File: src/rtl/led_share_arbiter_if.sv
// LED share arbiter bus: request/colour inputs and owner/LED outputs.
// The master side drives requests; the arbiter is the slave side.
interface led_share_arbiter_if #(
   parameter int N = 4
);
   logic           i_tick;
   logic [N-1:0]   i_req;
   logic [3*N-1:0] i_color;
   logic [N-1:0]   o_grant;
   logic [2:0]     o_rgb;
   logic           o_busy;

   modport master (
      output i_tick,
      output i_req,
      output i_color,
      input  o_grant,
      input  o_rgb,
      input  o_busy
   );

   modport slave (
      input  i_tick,
      input  i_req,
      input  i_color,
      output o_grant,
      output o_rgb,
      output o_busy
   );
endinterface

File: src/rtl/led_share_arbiter.sv
// Round-robin owner of the single RGB LED with a tick-based minimum hold
// and a blank gap between owners.
module led_share_arbiter #(
   parameter int N          = 4,
   parameter int HOLD_TICKS = 8,
   parameter int GAP_TICKS  = 2
) (
   input logic                i_clk,
   input logic                i_rst_n,
   led_share_arbiter_if.slave bus
);
   localparam int PW   = (N > 1) ? $clog2(N) : 1;
   localparam int MAXT = (HOLD_TICKS > GAP_TICKS) ? HOLD_TICKS : GAP_TICKS;
   localparam int CW   = $clog2(MAXT + 1);

   localparam logic [CW-1:0] HOLD_MAX = CW'(HOLD_TICKS);
   localparam logic [CW-1:0] GAP_LAST = CW'(GAP_TICKS) - CW'(1);
   localparam logic [PW-1:0] PTR_RST  = PW'(N - 1);
   localparam logic [N-1:0]  ONE      = N'(1);

   typedef enum logic [1:0] {
      IDLE,
      GRANT,
      GAP
   } state_t;

   state_t        state;
   logic [PW-1:0] ptr;
   logic [CW-1:0] hold_cnt;
   logic [CW-1:0] gap_cnt;
   logic [N-1:0]  grant;
   logic [2:0]    rgb;
   logic          busy;

   logic [PW-1:0] sel;
   logic          any_req;
   logic          owner_req;
   logic          other_req;
   logic          expired;
   logic          release_now;
   logic [2:0]    sel_col;
   logic [2:0]    own_col;

   assign bus.o_grant = grant;
   assign bus.o_rgb   = rgb;
   assign bus.o_busy  = busy;

   // Walk downward so the closest requester after ptr is written last.
   always_comb begin
      int j;
      j       = 0;
      sel     = '0;
      any_req = 1'b0;
      for (int k = N; k >= 1; k--) begin
         j = int'(ptr) + k;
         if (j >= N) j = j - N;
         if (bus.i_req[j]) begin
            sel     = PW'(j);
            any_req = 1'b1;
         end
      end
   end

   always_comb begin
      sel_col     = bus.i_color[3*int'(sel) +: 3];
      own_col     = bus.i_color[3*int'(ptr) +: 3];
      owner_req   = |(bus.i_req & grant);
      other_req   = |(bus.i_req & ~grant);
      expired     = (hold_cnt == HOLD_MAX);
      release_now = !owner_req || (expired && other_req);
   end

   always_ff @(posedge i_clk or negedge i_rst_n) begin
      if (!i_rst_n) begin
         state    <= IDLE;
         ptr      <= PTR_RST;
         hold_cnt <= '0;
         gap_cnt  <= '0;
         grant    <= '0;
         rgb      <= '0;
         busy     <= 1'b0;
      end else begin
         unique case (state)
            IDLE: begin
               rgb <= '0;
               if (any_req) begin
                  state    <= GRANT;
                  grant    <= ONE << sel;
                  rgb      <= sel_col;
                  ptr      <= sel;
                  hold_cnt <= '0;
                  busy     <= 1'b1;
               end
            end
            GRANT: begin
               if (release_now) begin
                  grant    <= '0;
                  rgb      <= '0;
                  hold_cnt <= '0;
                  gap_cnt  <= '0;
                  if (GAP_TICKS == 0) begin
                     state <= IDLE;
                     busy  <= 1'b0;
                  end else begin
                     state <= GAP;
                  end
               end else begin
                  rgb <= own_col;
                  if (bus.i_tick && !expired)
                     hold_cnt <= hold_cnt + CW'(1);
               end
            end
            GAP: begin
               if (bus.i_tick) begin
                  if (gap_cnt == GAP_LAST) begin
                     state   <= IDLE;
                     busy    <= 1'b0;
                     gap_cnt <= '0;
                  end else begin
                     gap_cnt <= gap_cnt + CW'(1);
                  end
               end
            end
            default: state <= IDLE;
         endcase
      end
   end
endmodule

File: src/flat_wrapper.sv
// flat-port wrapper written by rule: the top's interface ports become plain ports
module led_share_arbiter_flat 
#(
   parameter int N          = 4,
   parameter int HOLD_TICKS = 8,
   parameter int GAP_TICKS  = 2
)
  (i_clk, i_rst_n, bus_i_tick, bus_i_req, bus_i_color, bus_o_grant, bus_o_rgb, bus_o_busy);
  led_share_arbiter_if #(.N(N)) bus_i ();
  input logic i_clk;
  input logic i_rst_n;
  input wire logic [$bits(bus_i.i_tick)-1:0] bus_i_tick;
  input wire logic [$bits(bus_i.i_req)-1:0] bus_i_req;
  input wire logic [$bits(bus_i.i_color)-1:0] bus_i_color;
  output wire logic [$bits(bus_i.o_grant)-1:0] bus_o_grant;
  output wire logic [$bits(bus_i.o_rgb)-1:0] bus_o_rgb;
  output wire logic [$bits(bus_i.o_busy)-1:0] bus_o_busy;
  assign bus_i.i_tick = bus_i_tick;
  assign bus_i.i_req = bus_i_req;
  assign bus_i.i_color = bus_i_color;
  assign bus_o_grant = bus_i.o_grant;
  assign bus_o_rgb = bus_i.o_rgb;
  assign bus_o_busy = bus_i.o_busy;
  led_share_arbiter #(.N(N), .HOLD_TICKS(HOLD_TICKS), .GAP_TICKS(GAP_TICKS)) u_core (.i_clk(i_clk), .i_rst_n(i_rst_n), .bus(bus_i));
endmodule
File: config.mk
export PLATFORM = asap7
export DESIGN_NAME = led_share_arbiter_flat
export DESIGN_NICKNAME = d
export VERILOG_FILES = /design/src/rtl/led_share_arbiter_if.sv /design/src/rtl/led_share_arbiter.sv /design/src/flat_wrapper.sv
export SDC_FILE = /design/constraint.sdc
export NUM_CORES = 1
export LEC_CHECK = 0
export BUFFER_PORTS_ARGS = -buffer_cell BUFx2_ASAP7_75t_R
export CAP_MARGIN = 40
export CORE_UTILIZATION = 41
export CORNER = WC
export CTS_CLUSTER_DIAMETER = 5
export DETAILED_ROUTE_END_ITERATION = 8
export PLACE_DENSITY_LB_ADDON = 0.15
export SLEW_MARGIN = 20
export SYNTH_ARGS = -nofsm -noshare
export SYNTH_HDL_FRONTEND = slang
export SYNTH_SLANG_ARGS = --single-unit
File: constraint.sdc
# times in ps, capacitances in fF
create_clock -name i_clk -period 1070 [get_ports i_clk]
set_clock_uncertainty 15 [all_clocks]
set_input_delay 0 -clock i_clk [delete_from_list [all_inputs] [get_ports i_clk]]
set_output_delay 0 -clock i_clk [all_outputs]
set_load 1 [all_outputs]
* After elaboration in Yosys (flattened, before gate mapping)
Cells that the tools add are included.
** Word-level totals
- Register bits :: 20
- Input port bits :: 19
- Logic and storage cells :: 105
** Operators by class
- Add/sub/neg operators :: 10
- Multipliers :: 2
- Magnitude comparators :: 8
- Equality and inequality tests :: 9
- Shift-type cells :: 3
- Mux-type cells :: 46
- Bitwise logic cells :: 3
- Reduce and logical (&&, ||, !) cells :: 17
** Operators with widths (count)
- 32-bit by 4-bit >= comparator with 1-bit output (second input constant) :: 4
- 32-bit by 4-bit less-than comparator with 1-bit output (second input constant) :: 4
- 32-bit two-way mux :: 4
- 32-bit by 4-bit subtractor with 32-bit output (second input constant) :: 4
- 12-bit by 32-bit indexed part select with 3-bit output :: 2
- 4-bit two-way mux :: 7
- 4-bit case mux with 2 select lines :: 3
- 2-bit two-way mux :: 8
- 1-bit two-way mux :: 15
- 3-bit AND reduction :: 3
- 4-bit by 1-bit adder with 4-bit output (second input constant) :: 2
- 4-bit AND :: 2
- 1-bit binary-select mux with 2-bit select :: 4
- 2-bit by 2-bit multiplier with 4-bit output (first input constant) :: 2
- 4-bit AND reduction :: 2
- 4-bit OR reduction :: 2
- 2-bit by 2-bit adder with 3-bit output (second input constant) :: 2
- 3-bit two-way mux :: 2
- 2-bit by 1-bit != test with 1-bit output (second input constant) :: 3
- 2-bit case mux with 3 select lines :: 1
- 3-bit case mux with 2 select lines :: 1
- 2-bit nonzero test :: 3
- 2-bit by 3-bit adder with 4-bit output (second input constant) :: 1
- 4-bit by 1-bit == test with 1-bit output (second input constant) :: 1
- other kinds (14) :: 16

* Logic depth before layout (Yosys ltp)
Gate-level depths: netlist (run 1).
- Depth in word-level cells :: 14
- Gate-level depth with buffers :: 7

* Worst setup path before layout (run 1)
OpenSTA, ideal clock, no wires.
- Path type :: register -> register
- Start :: register u_core.state[0]
- End :: register u_core.gap_cnt[3]
- Setup time :: 33.9 ps
- Arrival :: 378.6 ps
- Required time :: 1021.1 ps
- Path slack :: 642.6 ps
- Cell stages (with the launch flop) :: 6
- Buffers on the path :: 0
- Path through :: DFFASRHQNx1 -> INVx1 -> OR3x1 -> OR4x1 -> XOR2x2 -> AND2x2
** On the way
- Longest elaborated chain between the ends :: 3
- Elaborated cells on any way between the ends :: 7
- Those cells by class :: eq/ne: 4; mux: 1; reduce/logical: 2
** RTL lines
- start: declaration :: RTL line led_share_arbiter.sv:27 : state_t state;
- start signal: assignment :: RTL line led_share_arbiter.sv:75 : state <= IDLE;
- start signal: assignment :: RTL line led_share_arbiter.sv:87 : state <= GRANT;
- start signal: assignment :: RTL line led_share_arbiter.sv:102 : state <= IDLE;
- 2-bit by 1-bit == test with 1-bit output / 2-bit == test (equally long branches) :: RTL line led_share_arbiter.sv:83 : unique case (state)
- 2-bit by 1-bit != test with 1-bit output (no source line) (tied with other cells)
- 3-bit AND reduction (no source line)
- end signal: assignment :: RTL line led_share_arbiter.sv:120 : gap_cnt <= gap_cnt + CW'(1);
- end: declaration :: RTL line led_share_arbiter.sv:30 : logic [CW-1:0] gap_cnt;
Several ways; a longest one is shown, not always the timed one.
A chain may end at the register's enable or synchronous reset.

* Worst setup path in the final report (run 1)
- Start :: register u_core.ptr[0]
- End :: register u_core.rgb[1] (netlist: u_core.bus.o_rgb[1])
** On the way
- Longest elaborated chain between the ends :: 14
- Elaborated cells on any way between the ends :: 43
- Those cells by class :: add/sub: 8; mul: 2; order compare: 4; shift: 2; mux: 27
** RTL lines
- start: declaration :: RTL line led_share_arbiter.sv:28 : logic [PW-1:0] ptr;
- start signal: assignment :: RTL line led_share_arbiter.sv:90 : ptr <= sel;
- 2-bit by 3-bit adder with 4-bit output :: RTL line led_share_arbiter.sv:55 : j = int'(ptr) + k;
- 32-bit by 4-bit subtractor with 32-bit output / 32-bit by 4-bit >= comparator with 1-bit output (equally long branches) :: RTL line led_share_arbiter.sv:56 : if (j >= N) j = j - N;
- 32-bit two-way mux :: RTL line led_share_arbiter.sv:56
- 1-bit binary-select mux with 2-bit select :: RTL line led_share_arbiter.sv:57 : if (bus.i_req[j]) begin
- 1-bit two-way mux (not written as such) (2 in a row) :: RTL line led_share_arbiter.sv:57
- 2-bit two-way mux (4 in a row) :: RTL line led_share_arbiter.sv:57
- 2-bit by 2-bit multiplier with 4-bit output :: RTL line led_share_arbiter.sv:65 : sel_col = bus.i_color[3*int'(sel) +: 3];
- 12-bit by 32-bit indexed part select with 3-bit output :: RTL line led_share_arbiter.sv:65
- 3-bit two-way mux :: RTL line led_share_arbiter.sv:86 : if (any_req) begin
- 3-bit case mux with 2 select lines (*) :: RTL line led_share_arbiter.sv:83
- end signal: assignment :: RTL line led_share_arbiter.sv:89 : rgb <= sel_col;
- end signal: assignment :: RTL line led_share_arbiter.sv:108 : rgb <= own_col;
- end: declaration :: RTL line led_share_arbiter.sv:32 : logic [2:0] rgb;
Mark *: on every way between the ends. The rest lies on a longest branch, timed or not. The select of a mux whose other input is x is not followed.

==> metrics.yaml, run 1 <==
yosys:
  synthDominantCellAreaShare_pct: 32.5
  synth_cells: 178
  yosysSeqAreaShare_pct: 32.5
  synthTopCellsByArea: "DFFASRHQNx1 (33%), INVx1 (5.3%), AND2x2 (4.5%)"
  yosysTopAreaCell: "DFFASRHQNx1"
  synth_warnings: 1
  synthFlopType: "DFFASRHQNx1"
  synthDistinctLibCells: 36
  ys_ff_latch: 20
  async_flop_share_pct: 100
  netlist_area_um2: 23.3
  syn_area_per_cell_um2: 0.131
power_and_ir_drop:
  finalPower_mw: 0.101
  powerDensity_nw_per_um2: 3620
  p_clk_share_pct: 9.9
  power_frac_seq_pct: 31.3
  combinationalPowerShare_pct: 58.8
  intPower_mw: 0.0584
  swShare_pct: 42.1
  max-vdd-ir-drop_v: 0.000987
  p_leak_nw: 260
  p_sw_mw: 0.0426
finish:
  drive_gt1_share_pct: 40.4
  regArea_um2: 7.58
  area_growth_pct: 20.0
  utilization_pct: 51.1
  antenna_cells: 0
  final_common_cell: "BUFx2"
  final_cells: 284
  fin_area_um2: 27.9
  fillCellCount: 279
  layout_common_cells: "BUFx2 (42), INVx1 (28), DFFASRHQNx1 (20), TIEHIx1 (20)"
  finalNetCount: 250
  multi_input_comb_area_um2: 13.5
global_route:
  first_global_vias: 1798
  track_usage_pct: 6.65
  grt_max_degree: 21
  grt_pass1_wl_um: 778
  overflow: 0
detailed_routing:
  ant_nets: 0
  first_pass_iters: 3
  vias: 1896
  route.detailed.drc: 0
  vias_per_cell: 6.68
  wire_per_inst_um: 1.69
  postRouteWirelength_um: 481
  first_iter_violations: 33
hold_path:
  worstHoldPathCells: 5
  min_from: "bus_i_tick"
  hp-class: "in2reg"
  min_to: "u_core.bus.o_busy$_DFFE_PN0P_"
flow_run:
  drv_cap: 0
floorplan:
  dieHeight_um: 9.54
  die-area_um2: 91.0
  fp-row-count: 27
  fp.dieW_um: 9.54
  initial_core_util_pct: 42.6
  core_area_um2: 54.7
  ioPinCount: 27
timing:
  grt_setup_unrepaired: "false"
  setup_tns_ps: 0
  drv_slew: 0
  hold_ws_ps: 13.5
  hold_viol: 0
  setup_viol: 0
  fmax_mhz: 2120
  worst_slew_pin_slew_ps: 172
  min_period_ps: 472
  period_share_pct: 44.1
  slew_headroom_pct: 46.4
  worst_slack_ps: 598
critical_path:
  critical_path_peak_fanout: 14
  critPathKind: "reg2reg"
  cp.required_ps: 1104
  r2r-start: "u_core.ptr[0]$_DFFE_PN1P_"
  start_kind: "flip-flop"
  end_kind: "flip-flop"
  rr_worst_depth: 6
  r2r_end: "u_core.bus.o_rgb[1]$_DFFE_PN0P_"
  rrSetupSlack_ps: 598
  crit_arrival_ps: 506
cts:
  clk_path_buf_depth: 2
  cts_tree: "built"
  cts_hold_buf: 13
  insertion_delay_ps: 69
  cts_repair_resize_count: 0
  numClockSinks: 20
  clk_pin_slew_ps: 53
  cts_made_buffers: 3
  postCtsSetupRepairBufs: 0
  h-tree-depth: 1
  root_buffer: "BUFx2"
placement:
  hpwl_um: 378
  dp.cells: 267
  portBuffers: 26
  preCtsSetupSlack_ps: 614
  gp_congestion: 0.571
  dpl-instance-area_um2: 26.6
status:
  status: "finished clean"
==> layer usage <==
| metal | wire [um] | global-route usage (%) | vias to the layer above | share of wire (%) |
|---|---|---|---|---|
| M1 | - | - | 722 | - |
| M2 | 179 | 14.5 | 1047 | 37 |
| M3 | 236 | 13.2 | 111 | 49 |
| M4 | 45 | 2.25 | 16 | 9.4 |
| M5 | 18 | 2.40 | 0 | 3.7 |
| M6 | 0 | 0 | 0 | 0 |
| M7 | 0 | 0 | - | 0 |
==> worst max-delay path by stage <==
stage | start | end | slack (ps)
finish | u_core.ptr[0]$_DFFE_PN1P_ | u_core.bus.o_rgb[1]$_DFFE_PN0P_ | 598
detailed placement | u_core.state[0]$_DFFE_PN0P_ | u_core.hold_cnt[3]$_DFFE_PN0P_ | 614
global route | u_core.ptr[0]$_DFFE_PN1P_ | u_core.bus.o_rgb[1]$_DFFE_PN0P_ | 583
floorplan | u_core.state[0]$_DFFE_PN0P_ | u_core.gap_cnt[3]$_DFFE_PN0P_ | 643
CTS | u_core.ptr[0]$_DFFE_PN1P_ | u_core.bus.o_rgb[1]$_DFFE_PN0P_ | 603
global placement | u_core.state[0]$_DFFE_PN0P_ | u_core.hold_cnt[3]$_DFFE_PN0P_ | 629
==> power by group through the flow <==
stage                     Clock [mW]  Combinational (mW)  Sequential [mW]
final                         0.0100              0.0595           0.0317
after global routing          0.0105              0.0622           0.0323
after CTS                     0.0101              0.0592           0.0316
after detailed placement           0              0.0571           0.0321
after global placement             0              0.0561           0.0320
after floorplan                    0              0.0553           0.0281
==> cells by family (layout without fill, tap and decap cells) <==
group                     Yosys count  after routing  share of synthesized area (%)
xor gates and xnor gates            2              2                           1.38
buffers and inverters              38             71                           9.51
and+or+nand+nor                    65             65                           27.1
other                               1             20                          0.188
DFF                                20             20                           32.5
AOI/OAI and AO/OA                  52             52                           29.3
==> flip-flops by register name (all words and copies together), names as in the netlist <==
register            flops
u_core.ptr              2
u_core.state            2
u_core.gap_cnt          4
u_core.bus.o_grant      4
u_core.bus.o_rgb        3
u_core.bus.o_busy       1
u_core.hold_cnt         4
==> critical path, stage by stage (launching register included) <==
cell and delay (ps):
DFFASRHQNx1 165, NAND3x1 61, NAND2x1 52, OR2x2 52, AO221x1 44, BUFx2 30, AO31x2 30
==> cell type report <==
class,count,area share (%)
multi-input combinational,119,48.1
sequential,20,27.1
timing repair buffer,39,10.2
tap,54,5.63
inverter,28,4.38
tie,20,3.13
clock buffer,4,1.41
==> cell usage after synthesis, types with 3 or more instances <==
| cell | count |
|---|---|
| OA21x2 | 8 |
| AO31x2 | 3 |
| BUFx6f | 3 |
| AND4x1 | 8 |
| NAND2x1 | 12 |
| DFFASRHQNx1 | 20 |
| OR4x1 | 4 |
| OA211x2 | 9 |
| AO22x1 | 3 |
| AOI22x1 | 3 |
| AO32x1 | 7 |
| NOR2x1 | 6 |
| OR2x2 | 7 |
| AO221x1 | 5 |
| AND3x1 | 4 |
| INVx1 | 28 |
| AND2x2 | 12 |
| BUFx2 | 6 |
| OR3x1 | 5 |
| AO21x1 | 7 |
Power figures use the tool's default switching activity.
==> run 2, diff against run 1 <==
Clock period 1070 ps to 390 ps, I/O delays scaled along.
==> run 2 against run 1 <==
Largest power group unchanged. Clock-buffer cell count shrank 1. Clock power grew 120%. Combinational power grew to 3.2 times the previous value. The flow now finishes with violations (negative setup slack). Worst setup slack lost 610 ps. Fmax grew 18%. Final area grew 5.2%. Sequential cell count is the same. Wire length grew 4.4%.
==> metrics.yaml, run 2 (synthesized netlist as in run 1, its figures left out) <==
critical_path:
  critPathKind: "reg2reg"
  end_kind: "flip-flop"
  crit_arrival_ps: 430  # -76 ps
  path_delay_family: "compound AO/OA/AOI/OAI gates"
  rrSetupSlack_ps: -10  # -608 ps
  critical_path_peak_fanout: 7  # -7
  cp.required_ps: 419  # -684 ps
  crit_path_max_incr_delay_ps: 105  # -61 ps
  path_buf_inv: 0  # -1
  cp_cell_sequence: "AO22x1 -> AO221x2 -> AOI221x1 -> AO32x1 -> AO31x2"
  start_kind: "flip-flop"
  crit_slowest_cell: "DFFASRHQNx1"
floorplan:
  die-area_um2: 91.0  # unchanged
  initial_core_util_pct: 42.6  # unchanged
  ioPinCount: 27  # unchanged
  fp.dieW_um: 9.54  # unchanged
  dieHeight_um: 9.54  # unchanged
  core_area_um2: 54.7  # unchanged
  fp-row-count: 27  # unchanged
detailed_routing:
  vias_per_cell: 6.49  # -2.7%
  first_iter_violations: 35  # +6.1%
  route.detailed.drc: 0  # unchanged
  first_pass_iters: 4  # +1
  postRouteWirelength_um: 502  # +4.4%
  wire_per_inst_um: 1.65  # -2.5%
  vias: 1974  # +4.1%
  ant_nets: 0  # unchanged
placement:
  hpwl_um: 400  # +5.9%
  gp_congestion: 0.617  # +8.1%
  portBuffers: 26  # unchanged
  dp.cells: 283  # +6.0%
status:
  status: "finished with violations"
  violations: "negative setup slack"
finish:
  area_growth_pct: 26.2
  drive_gt1_share_pct: 45.6  # +5.2 points
  final_common_cell: "BUFx2"
  finalNetCount: 270  # +8.0%
  antenna_cells: 0  # unchanged
  final_cells: 304  # +7.0%
  fillCellCount: 296  # +6.1%
  layout_common_cells: "BUFx2 (61), INVx1 (27), DFFASRHQNx1 (20), TIEHIx1 (20)"
cts:
  clk_path_buf_depth: 2  # unchanged
  cts_repair_resize_count: 0  # unchanged
  cts_tree: "built"
  clk_pin_slew_ps: 57  # +4 ps
  root_buffer: "BUFx2"
  insertion_delay_ps: 71  # +2 ps
  numClockSinks: 20  # unchanged
  cts_made_buffers: 3  # unchanged
  h-tree-depth: 1  # unchanged
timing:
  drv_slew: 0  # unchanged
  worst_slew_pin_slew_ps: 134  # -37.7 ps
  slew_headroom_pct: 58.1  # +12 points
  grt_setup_unrepaired: "true"
  fmax_mhz: 2500  # +18%
  worst_slack_ps: -10.4  # -608 ps
  period_share_pct: 103  # +59 points
  min_period_ps: 400  # -71.6 ps
  setup_viol: 5  # +5
  setup_tns_ps: -42.6  # -42.6 ps
  hold_viol: 0  # unchanged
global_route:
  track_usage_pct: 7.17  # +0.52 points
  first_global_vias: 1809  # +0.61%
  overflow: 0  # unchanged
  grt_max_degree: 21  # unchanged
  grt_pass1_wl_um: 826  # +6.2%
power_and_ir_drop:
  p_leak_nw: 284  # +9.6%
  power_frac_seq_pct: 25.9  # -5.4 points
  max-vdd-ir-drop_v: 0.00196  # +98%
  swShare_pct: 42.3  # +0.22 points
  p_clk_share_pct: 7.8  # -2.1 points
  p_sw_mw: 0.121  # +180%
  intPower_mw: 0.165  # +180%
  powerDensity_nw_per_um2: 9760  # +170%
  combinationalPowerShare_pct: 66.3  # +7.5 points
flow_run:
  drv_cap: 0  # unchanged
hold_path:
  hp-class: "in2reg"
==> run 2: cell count changes in the layout (fill, tap and decap cells not counted) <==
cell / delta
BUFx8: -1
INVx2: +1
BUFx2: +19
BUFx6f: +1
INVx1: -1
INVx3: +1
==> run 2: final timing paths <==
check,start,endpoint,depth (start not counted)
max,u_core.bus.o_grant[1]$_DFFE_PN0P_,u_core.bus.o_rgb[1]$_DFFE_PN0P_,5
min,bus_i_req[2],u_core.hold_cnt[0]$_DFFE_PN0P_,4
max reg2reg,u_core.bus.o_grant[1]$_DFFE_PN0P_,u_core.bus.o_rgb[1]$_DFFE_PN0P_,5
min reg2reg,u_core.gap_cnt[2]$_DFFE_PN0P_,u_core.gap_cnt[2]$_DFFE_PN0P_,2
max in group asynchronous,i_rst_n,u_core.ptr[0]$_DFFE_PN1P_,5
min in group asynchronous,i_rst_n,u_core.state[1]$_DFFE_PN0P_,5
==> run 2: worst reg2reg max path: stages, from the launching register on <==
cell,delay (ps)
DFFASRHQNx1,105
AO22x1,45
AO221x2,62
AOI221x1,58
AO32x1,53
AO31x2,37
==> run 2: per-layer routing <==
metal	GRT usage [%]	routed length, um
M5	2.93	25
M6	0	0
M2	16.5	193
M7	0	0
M3	13.6	239
M4	2.02	44
==> run 2: power by group through the flow <==
stage | clock network (mW) | registers, mW | logic, mW
3_5_place_dp | 0 | 0.0759 | 0.184
3_3_place_gp | 0 | 0.0752 | 0.182
6_report | 0.0223 | 0.0742 | 0.190
5_1_grt | 0.0249 | 0.0752 | 0.200
4_1_cts | 0.0233 | 0.0745 | 0.188
2_1_floorplan | 0 | 0.0773 | 0.152
==> run 2: repair_timing <==
action / in CTS / in global routing
hold buffers: 14 / 1
pin swaps: 9 / 7
setup endpoints to repair: 5 / 11
cloned: 0 / 0
setup buffers: 1 / 1
endpoints found under the hold margin: 26 / 1
==> run 2: layout make-up <==
cell class	count	area, um^2	share of cell area [%]
Sequential cell	20	7.58	25.8
Clock inverter	1	0.0729	0.248
Clock buffer	3	0.219	0.744
Tie cell	20	0.875	2.98
Inverter	28	1.24	4.22
Multi-Input combinational cell	119	13.5	45.8
Timing Repair Buffer	59	4.37	14.9
Tap cell	54	1.57	5.36
==> run 2: per-stage QoR <==
stage               utilization, %  hold slack (ps)  total power, mW  setup slack [ps]  area (um^2)
finish                        53.7             1.66            0.287             -10.4         29.4
global route                  53.7          0.00878            0.300             -18.6         29.4
CTS                           53.5           0.0182            0.286             -11.7         29.2
detailed placement            50.9             13.1            0.260             -7.22         27.9
global placement              50.9             13.5            0.257              1.77         27.9
floorplan                        -            -57.8            0.229             -19.7         24.2
==> run 3, diff against run 2 <==
Settings changed: BUFFER_PORTS_ARGS -buffer_cell BUFx2_ASAP7_75t_R to not set, DONT_BUFFER_PORTS set to 1.
==> run 3 against run 2 <==
The run still ends with negative setup slack unresolved. Cell count is 1.3% higher. Die area unchanged. Global-route usage up 0.41 points. Non-clock buffer count up 4. Utilization rose by 0.91 points. Sequential share of layout area fell by 0.43 points. Clock-buffer cell count is 1 higher. Sequential cell count unchanged. First-iteration DRC count increased by 26%. Final area grew 1.7%. Largest cell class unchanged. Highest routed layer unchanged.
==> metrics.yaml, run 3 (synthesized netlist as in run 1, its figures left out) <==
finish:
  finalNetCount: 274  # +1.5%
  utilization_pct: 54.6  # +0.91 points
  antenna_cells: 0  # unchanged
  layout_common_cells: "BUFx2 (61), INVx1 (26), DFFASRHQNx1 (20), TIEHIx1 (20)"
  drive_gt1_share_pct: 46.9  # +1.3 points
  final_common_cell: "BUFx2"
  area_growth_pct: 28.3
  fillCellCount: 289  # -2.4%
hold_path:
  min_from: "bus_i_color[5]"
  hp-class: "in2reg"
  min_to: "u_core.bus.o_rgb[2]$_DFFE_PN0P_"
  worstHoldPathCells: 4  # unchanged
critical_path:
  rr_worst_depth: 5  # unchanged
  start_kind: "flip-flop"
  r2r-start: "u_core.bus.o_grant[2]$_DFFE_PN0P_"
  crit_path_start: "u_core.bus.o_grant[2]$_DFFE_PN0P_"
  end_kind: "flip-flop"
  crit_arrival_ps: 427  # -3 ps
  critPathKind: "reg2reg"
  cp.required_ps: 421  # +2 ps
  r2r_end: "u_core.bus.o_rgb[0]$_DFFE_PN0P_"
  cp_cell_sequence: "AO22x1 -> AO221x2 -> AOI221x1 -> AO32x1 -> AO31x2"
  rrSetupSlack_ps: -6  # +5 ps
  critical_path_peak_fanout: 7  # unchanged
  crit_path_max_incr_delay_ps: 103  # -2 ps
  crit_slowest_cell: "DFFASRHQNx1"
floorplan:
  core_area_um2: 54.7  # unchanged
  fp.dieW_um: 9.54  # unchanged
  ioPinCount: 27  # unchanged
  fp-row-count: 27  # unchanged
  dieHeight_um: 9.54  # unchanged
  die-area_um2: 91.0  # unchanged
  initial_core_util_pct: 42.6  # unchanged
detailed_routing:
  dr_wl_m3_um: 262  # +9.6%
  ant_nets: 0  # unchanged
  postRouteWirelength_um: 536  # +6.8%
  vias_per_cell: 6.35  # -2.1%
  first_pass_iters: 3  # -1
  wire_per_inst_um: 1.74  # +5.4%
  dr_wl_m4_um: 55  # +25%
  first_iter_violations: 44  # +26%
  route.detailed.drc: 0  # unchanged
  vias: 1957  # -0.86%
  m2Wirelength_um: 193  # unchanged
flow_run:
  drv_cap: 0  # unchanged
global_route:
  grt_max_degree: 21  # unchanged
  first_global_vias: 1907  # +5.4%
  m4_usage_pct: 2.34  # +0.32 points
  gr-usage-m2_pct: 17.0  # +0.49 points
  grt-busiest-layer: "M2"
  grt_pass1_wl_um: 874  # +5.8%
  track_usage_pct: 7.58  # +0.41 points
  overflow: 0  # unchanged
  grtUsagem3_pct: 14.9  # +1.3 points
cts:
  h-tree-depth: 1  # unchanged
  root_buffer: "BUFx2"
  insertion_delay_ps: 70  # about the same
  numClockSinks: 20  # unchanged
  cts_made_buffers: 3  # unchanged
  cts_tree: "built"
  clk_pin_slew_ps: 57  # about the same
  clk_path_buf_depth: 2  # unchanged
placement:
  portBuffers: 0  # -100%
  preCtsSetupSlack_ps: -9.97  # -2.75 ps
  gp_congestion: 0.547  # -11%
  hpwl_um: 395  # -1.3%
status:
  violations: "negative setup slack"
  status: "finished with violations"
power_and_ir_drop:
  power_frac_seq_pct: 24.9  # -1.0 points
  p_clk_share_pct: 9.4  # +1.6 points
  intPower_mw: 0.175  # +5.7%
  powerDensity_nw_per_um2: 9960  # +2.1%
  swShare_pct: 41.3  # -1.0 points
  p_sw_mw: 0.123  # +1.3%
  combinationalPowerShare_pct: 65.7  # -0.6 points
  max-vdd-ir-drop_v: 0.00252  # +29%
  p_leak_nw: 291  # +2.4%
timing:
  hold_viol: 0  # unchanged
  slew_headroom_pct: 54.9  # -3.2 points
  period_share_pct: 101  # -1.2 points
  grt_setup_unrepaired: "true"
  worst_slew_pin_slew_ps: 144  # +10.2 ps
  worst_slack_ps: -5.78  # +4.63 ps
  drv_slew: 0  # unchanged
  min_period_ps: 396  # -4.63 ps
  fmax_mhz: 2530  # +1.2%
  setup_viol: 4  # -1
[run 3: cell count changes in the layout (fill, tap and decap cells not counted), sizes merged]
cell | previous run | this run
INV | 29 | 28
BUF | 62 | 67
[run 3: final cells by class]
class,instances,area (um^2),share of cell area (%)
clock buffer,4,0.394,1.32
inverter,28,1.25,4.20
multi-input combinational,119,13.5,45.3
sequential,20,7.58,25.4
tap,54,1.57,5.27
tie,20,0.875,2.93
timing repair buffer,63,4.67,15.6
[run 3: layer usage]
layer	up-vias	part of all wire, %
M1	770	-
M2	1042	36
M3	126	49
M4	19	10
M5	0	4.7
M6	0	0
M7	-	0
[run 3: how the worst max path moves through the flow]
stage                                           end  slack (ps)  cells after the start
floorplan             u_core.gap_cnt[3]$_DFFE_PN0P_         -20                      5
global placement    u_core.bus.o_rgb[1]$_DFFE_PN0P_        -0.4                      5
detailed placement  u_core.bus.o_rgb[0]$_DFFE_PN0P_         -10                      5
CTS                 u_core.bus.o_rgb[0]$_DFFE_PN0P_          -9                      5
global route        u_core.bus.o_rgb[0]$_DFFE_PN0P_         -18                      5
finish              u_core.bus.o_rgb[0]$_DFFE_PN0P_          -6                      5
[run 3: repair_timing]
| item | 4_1_cts | 5_1_grt |
|---|---|---|
| pin swaps | 3 | 9 |
| endpoints found under the setup margin | 7 | 15 |
| setup buffers | 2 | 2 |
| resized for setup | 2 | 4 |
| hold buffers | 42 | 0 |
| hold endpoints to repair | 35 | 0 |
[run 3: through the flow]
stage	hold slack [ps]	TNS [ps]	std cells	power, mW	cell area, um^2
after global placement	-53.9	-0.962	260	0.247	26.1
after floorplan	-57.8	-47.2	197	0.229	24.2
after CTS	1.01	-27.7	308	0.296	29.7
final	5.39	-18.6	308	0.298	29.9
after global routing	1.43	-78.7	308	0.310	29.9
after detailed placement	-55.8	-34.9	260	0.250	26.1
[run 3: power groups by stage]
stage | logic [mW] | clock network, mW | registers [mW]
2_1_floorplan | 0.152 | 0 | 0.0773
3_3_place_gp | 0.171 | 0 | 0.0754
3_5_place_dp | 0.174 | 0 | 0.0761
4_1_cts | 0.193 | 0.0289 | 0.0742
5_1_grt | 0.204 | 0.0299 | 0.0753
6_report | 0.196 | 0.0280 | 0.0741
[run 3: critical path: cells and delay by family, from the launching register on]
family	cells	cell delay, ps
DFF	1	103
AOI/OAI and AO/OA	5	255
